[config.mk]
export PLATFORM = ihp-sg13g2
export DESIGN_NAME = rca_nibble_sequencer
export DESIGN_NICKNAME = d
export VERILOG_FILES = /design/src/rtl/rca_nibble_sequencer.sv
export SDC_FILE = /design/constraint.sdc
export NUM_CORES = 1
export LEC_CHECK = 0
export BUFFER_PORTS_ARGS = -buffer_cell sg13g2_buf_2
export CAP_MARGIN = 20
export CORE_ASPECT_RATIO = 2
export CORE_MARGIN = 22
export CORE_UTILIZATION = 59
export DETAILED_ROUTE_END_ITERATION = 10
export PLACE_DENSITY = 0.87
export SETUP_SLACK_MARGIN = 0.15
export SYNTH_ARGS = -nofsm -noshare
export SYNTH_HDL_FRONTEND = slang
export SYNTH_SLANG_ARGS = --single-unit
[constraint.sdc]
create_clock -name clk -period 1.6 [get_ports clk]
set_input_delay 0.32 -clock clk [delete_from_list [all_inputs] [get_ports clk]]
set_output_delay 0.32 -clock clk [all_outputs]
set_load 0.02 [all_outputs]
[src/rtl/rca_nibble_sequencer.sv]
// Nibble-serial add/subtract controller. Time-shares one external 4-bit
// ripple-carry adder: one nibble per clock, LSB nibble first, with the
// inter-nibble carry held in a register between cycles.
module rca_nibble_sequencer #(
    parameter int WIDTH = 16
) (
    input  logic             clk,
    input  logic             rst,
    input  logic             start,
    input  logic             sub,
    input  logic             cin_in,
    input  logic [WIDTH-1:0] op_a,
    input  logic [WIDTH-1:0] op_b,
    output logic [3:0]       add_a,
    output logic [3:0]       add_b,
    output logic             add_ci,
    input  logic [3:0]       add_s,
    input  logic             add_co,
    output logic             busy,
    output logic             done,
    output logic [WIDTH-1:0] result,
    output logic             cout,
    output logic             ovf
);

    localparam int NIB  = WIDTH / 4;
    localparam int IDXW = (NIB > 1) ? $clog2(NIB) : 1;
    localparam logic [IDXW-1:0] LAST_IDX = IDXW'(NIB - 1);

    typedef enum logic [1:0] {
        ST_IDLE = 2'd0,
        ST_RUN  = 2'd1,
        ST_DONE = 2'd2
    } state_t;

    state_t           state_reg, state_next;
    logic [WIDTH-1:0] a_reg;
    logic [WIDTH-1:0] beff_reg;
    logic             carry_reg;
    logic [IDXW-1:0]  idx_reg;
    logic [WIDTH-1:0] result_reg;
    logic             cout_reg;
    logic             ovf_reg;

    // Per-nibble views of the latched operands, selected by idx_reg below.
    logic [3:0] a_nib [NIB];
    logic [3:0] b_nib [NIB];

    generate
        for (genvar gi = 0; gi < NIB; gi++) begin : g_nib
            assign a_nib[gi] = a_reg[4*gi +: 4];
            assign b_nib[gi] = beff_reg[4*gi +: 4];
        end
    endgenerate

    // State register.
    always_ff @(posedge clk) begin
        if (rst) begin
            state_reg <= ST_IDLE;
        end else begin
            state_reg <= state_next;
        end
    end

    // Next-state logic: a start is only honoured from IDLE.
    always_comb begin
        state_next = state_reg;
        case (state_reg)
            ST_IDLE: if (start) state_next = ST_RUN;
            ST_RUN:  if (idx_reg == LAST_IDX) state_next = ST_DONE;
            ST_DONE: state_next = ST_IDLE;
            default: state_next = ST_IDLE;
        endcase
    end

    // Outputs: adder slice is driven only in RUN, otherwise held at zero.
    always_comb begin
        busy   = 1'b0;
        done   = 1'b0;
        add_a  = 4'd0;
        add_b  = 4'd0;
        add_ci = 1'b0;
        case (state_reg)
            ST_RUN: begin
                busy   = 1'b1;
                add_a  = a_nib[idx_reg];
                add_b  = b_nib[idx_reg];
                add_ci = carry_reg;
            end
            ST_DONE: done = 1'b1;
            default: ;
        endcase
    end

    // Datapath: latch operands on start, collect one sum nibble per RUN cycle.
    always_ff @(posedge clk) begin
        if (rst) begin
            a_reg      <= '0;
            beff_reg   <= '0;
            carry_reg  <= 1'b0;
            idx_reg    <= '0;
            result_reg <= '0;
            cout_reg   <= 1'b0;
            ovf_reg    <= 1'b0;
        end else begin
            case (state_reg)
                ST_IDLE: begin
                    if (start) begin
                        a_reg     <= op_a;
                        // Subtraction is A + ~B + 1, so invert B and force carry-in.
                        beff_reg  <= sub ? ~op_b : op_b;
                        carry_reg <= sub ? 1'b1 : cin_in;
                        idx_reg   <= '0;
                    end
                end
                ST_RUN: begin
                    result_reg[{idx_reg, 2'b00} +: 4] <= add_s;
                    carry_reg <= add_co;
                    idx_reg   <= idx_reg + 1'b1;
                    if (idx_reg == LAST_IDX) begin
                        cout_reg <= add_co;
                        ovf_reg  <= (a_reg[WIDTH-1] == beff_reg[WIDTH-1]) &&
                                    (add_s[3] != a_reg[WIDTH-1]);
                    end
                end
                default: ;
            endcase
        end
    end

    assign result = result_reg;
    assign cout   = cout_reg;
    assign ovf    = ovf_reg;

endmodule

Yosys cells after proc, flatten, opt, wreduce, memory -nomap -nowiden --
Index checks and enable logic that the tools add are counted.
Operators by class: $add $sub $neg 2, $lt $le $gt $ge 1, shifts and indexed selects 2, mux-type cells 21, reductions and logical operators 7, bitwise gates (word level) 2, equal/unequal tests 7
Operators with widths (count):
- 2-to-1 mux 4 bit | 6
- binary-select mux 4 bit (select 2 bit) | 2
- bitwise mux 16 bit | 1
- 2-to-1 mux 16 bit | 1
- NOT 16 bit | 1
- variable shift 4 x 6 -> 16 bit, first input constant | 1
- variable part select 4 x 6 -> 16 bit | 1
- case mux 2 bit (2 select lines) | 2
- AND reduction 2 bit | 4
- 2-to-1 mux 2 bit | 3
- negation 4 -> 6 bit | 1
- 2-to-1 mux 1 bit | 5
- == test 2 bit, second input constant | 2
- != test 2 bit, second input constant | 2
- greater-or-equal comparator 3 bit, second input constant | 1
- NOT 2 -> 3 bit | 1
- adder 2 x 1 -> 2 bit, second input constant | 1
- == test 2 x 1 -> 1 bit, second input constant | 1
- zero test 2 bit | 1
- case mux 1 bit (2 select lines) | 1
- nonzero test 2 bit | 1
- == test 1 bit | 1
- logical AND 1 bit | 1
- != test 1 bit | 1
Storage, ports and cells: output and inout bits 29, register bits 55

Longest topological paths before layout --
depth in word-level cells 5, gate-level depth with buffers 6, depth with buffers taken out 4

Worst setup path before layout --
No wires, ideal clock.
path kind reg-to-output, start register state_reg[0], end output port add_ci, setup slack 0.535 ns, arrival 0.745 ns, cell stages (with the launch flop) 4, buffers on the path 1, cell sequence dfrbpq_1 > nor2b_2 > buf_1 > and2_1
On the way: word-level cells in the longest chain between the ends 2
Ends and longest elaborated chain:
- start: declaration | line 36 | state_t state_reg, state_next;
- start signal: assignment | line 61 | state_reg <= state_next;
- == test 2 x 1 -> 1 bit | line 83 | case (state_reg)
- 2-to-1 mux 1 bit | line 83
- end: declaration | line 16 | output logic add_ci,
Every way passes these cells.

Final worst setup path --
start register idx_reg[0], end output port add_a[3]
On the way: word-level cells in the longest chain between the ends 5
Ends and longest elaborated chain:
- start: declaration | line 40 | logic [IDXW-1:0] idx_reg;
- start signal: assignment | line 119 | idx_reg <= idx_reg + 1'b1;
- NOT 2 -> 3 bit (not written as such) | line 86 | add_a = a_nib[idx_reg];
- binary-select mux 4 bit (select 2 bit) | line 86
- 2-to-1 mux 4 bit (not written as such) (2 in a row) | line 86
- 2-to-1 mux 4 bit | line 83
- end: declaration | line 14 | output logic [3:0] add_a,
Every way passes these cells. The select of a mux whose other input is x is not followed.

==> flow_summary.ini <==
[power]
leakagePower_nw = 186
p_total_mw = 2.81
vdd_ir_drop_max_mv = 4.92
powerDensity_nw_per_um2 = 431

[global_routing]
grt_pass1_wl_um = 16100
antenna_found_initial = 0
grt_max_degree = 9
track_usage_pct = 7.54
grt-ovfl-total = 0
grt_pass1_vias = 2334

[yosys]
yosysWarnings = 1
ys_seq_elements = 55
avgSynthCellArea_um2 = 18.8
synth_flop_cell = dfrbpq_1
synth_top_cell_by_area = dfrbpq_1
ys_top_cells_by_area = dfrbpq_1 50%, mux4_1 5.6%, nand2_1 5.4%, nor3_2 4.5%, a21oi_2 4.3%
yosys.area.top_type_share_pct = 49.7
syn_area_um2 = 5430
yosysUniqueCellTypes = 31
seq_area_frac_synth_pct = 49.7
yosys-top-cells-count = 55 x dfrbpq_1, 40 x nand2_1, 23 x nor2_1
yosysMostFrequentCell = dfrbpq_1
netlist_instances = 289

[placed_design]
pre_cts_ws_ns = 0.371
post-dp-hpwl_um = 8680
placed_area_um2 = 6370
gp_routability_congestion = 0.526
numPortBuffers = 70

[timing]
rsz0062_at_grt = no
maxSlewViolCount = 0
setup_viol = 0
tightestPinTransition_ns = 0.356
slew_headroom_pct = 85.8
hold_viol_final = 0
period_needed_ns = 1.34
fmax_mhz = 745
clock-skew-final_ns = 0.00287
fin_crit_sh_pct = 83.9
drv_fanout = 0
setup_slack_ns = 0.258
tns_ns = 0

[setup_path]
timing_worst_setup_path_type = flip-flop to output pin
r2r_start = state_reg[0]
crit_arrival_ns = 1.02
startpoint_type = flip-flop
crit_chain = buf_8 -> mux4_1 -> and2_1 -> buf_2
startpoint = idx_reg[0]
end_kind = output pin
critical-path-max-stage-delay_ns = 0.26
critPathSlowestCell = dfrbpq_2
crit_required_ns = 1.28
cp_max_fo = 7

[clock_tree]
htree_levels = 3
clk_pin_slew_worst_paths_ns = 0.05
cts.sinks = 55
cts_inserted_buffers = 9
tritoncts = done
insertion_delay_ns = 0.24
cts_max_path_buffers = 2
cts_root_buf = buf_4

[worst_hold_path]
hp-start = op_a[14]
hp-class = primary input to flip-flop

[die]
tap_cells = 0
die_area_um2 = 20100
rows = 35
dieHeight_um = 180
design.core.area_um2 = 8950
io_pins = 71
start_util_pct = 60.6
die_w_um = 112

[routing]
via_per_inst = 5.27
drt_wl_total_um = 10500
routedWlPerCell_um = 24.5
vias = 2243
metal3_length_um = 3800
drtIter0Drc = 68
wl_metal2_um = 6530
wl_metal4_um = 122
firstDrtPassIters = 4
drc = 0
highest_layer = Metal4
antenna_left = 0

[finish]
drive_gt1_share_pct = 35.7
fillers = 427
n_antenna_cell = 0
areaGrowthSynthToFinish_pct = 20.0
final_core_utilization_pct = 72.7
final_nets = 469
final_area_um2 = 6510

[outcome]
status = completed

[job]
max_cap_violations = 0
-- cells in the final DEF (no fill, tap or decap) --
cell / synthesis / routed
a221oi_1: 2 / 2
a21o_1: 1 / 1
inv_1: 4 / 5
nand3b_1: 3 / 3
a21oi_1: 16 / 16
mux4_1: 8 / 8
buf_8: 4 / 1
nor4_1: 1 / 1
nand2b_1: 6 / 6
nor2_1: 23 / 23
nor2b_2: 1 / 1
dfrbpq_2: 0 / 2
nor2_2: 15 / 15
dfrbpq_1: 55 / 53
a22oi_1: 1 / 1
and2_1: 10 / 10
xor2_1: 16 / 16
buf_2: 7 / 77
and3_1: 2 / 2
nor3_2: 15 / 15
o21ai_1: 1 / 1
nand2_2: 16 / 16
mux2_1: 4 / 4
nor3_1: 2 / 2
nand3_1: 2 / 2
nor2b_1: 6 / 6
tiehi: 1 / 55
a21oi_2: 16 / 16
buf_4: 2 / 9
nand2_1: 40 / 40
buf_1: 8 / 17
-- layout make-up --
| cell class | count | area [µm²] | share of cell area [%] |
|---|---|---|---|
| sequential | 55 | 2700 | 41.4 |
| multi-input combinational | 207 | 2410 | 37.0 |
| timing repair buffer | 95 | 846 | 13.0 |
| tie | 55 | 399 | 6.13 |
| clock inverter | 1 | 5.44 | 0.0836 |
| inverter | 4 | 21.8 | 0.334 |
| clock buffer | 9 | 131 | 2.01 |
-- routing by layer --
metal   vias to the layer above  GRT usage (%)
Metal4                        0          0.147
Metal2                      998           22.8
Metal3                       20           9.18
Metal5                        -              0
Metal1                     1225              -
-- power breakdown --
| group | total (mW) | switching [mW] | internal, mW |
|---|---|---|---|
| Clock | 0.490 | 0.280 | 0.209 |
| Combinational | 0.342 | 0.181 | 0.161 |
| Sequential | 1.98 | 0.0326 | 1.94 |
-- metrics by stage --
stage	std cells	hold slack, ns
2_1_floorplan	343	0.281
3_3_place_gp	416	0.287
3_5_place_dp	416	0.291
4_1_cts	426	0.235
5_1_grt	426	0.228
6_report	426	0.242
-- kinds of logic after synthesis --
kind of cell / synth area share (%)
DFF: 49.7
AOI/OAI and AO/OA: 8.09
other: 0.134
xor gates and xnor gates: 4.28
muxes: 6.96
and+or+nand+nor: 25.1
buffers and inverters: 5.75
-- repair_timing --
| action | in CTS | in global routing |
|---|---|---|
| setup endpoints to repair | 2 | 4 |
| gates resized for setup | 1 | 2 |
| setup buffers | 0 | 0 |
| hold endpoints to repair | 0 | 0 |
| cloned | 0 | 0 |
| hold buffers | 0 | 0 |
-- final timing paths --
kind               endpoint  cells past startpoint  slack [ns]
setup / recovery   add_a[3]                      4        0.26
hold / removal    a_reg[14]                      3        0.24
setup reg to reg   a_reg[5]                      5        0.38
hold reg to reg   result[5]                      2        0.30
-- worst max-delay path: cells and delay by family (launching register included) --
kind	cells	cell delay, ns
and+or+nand+nor	1	0.08
DFF	1	0.26
buffers and inverters	2	0.23
muxes	1	0.22
No activity file was read; power rests on OpenSTA's default activity.
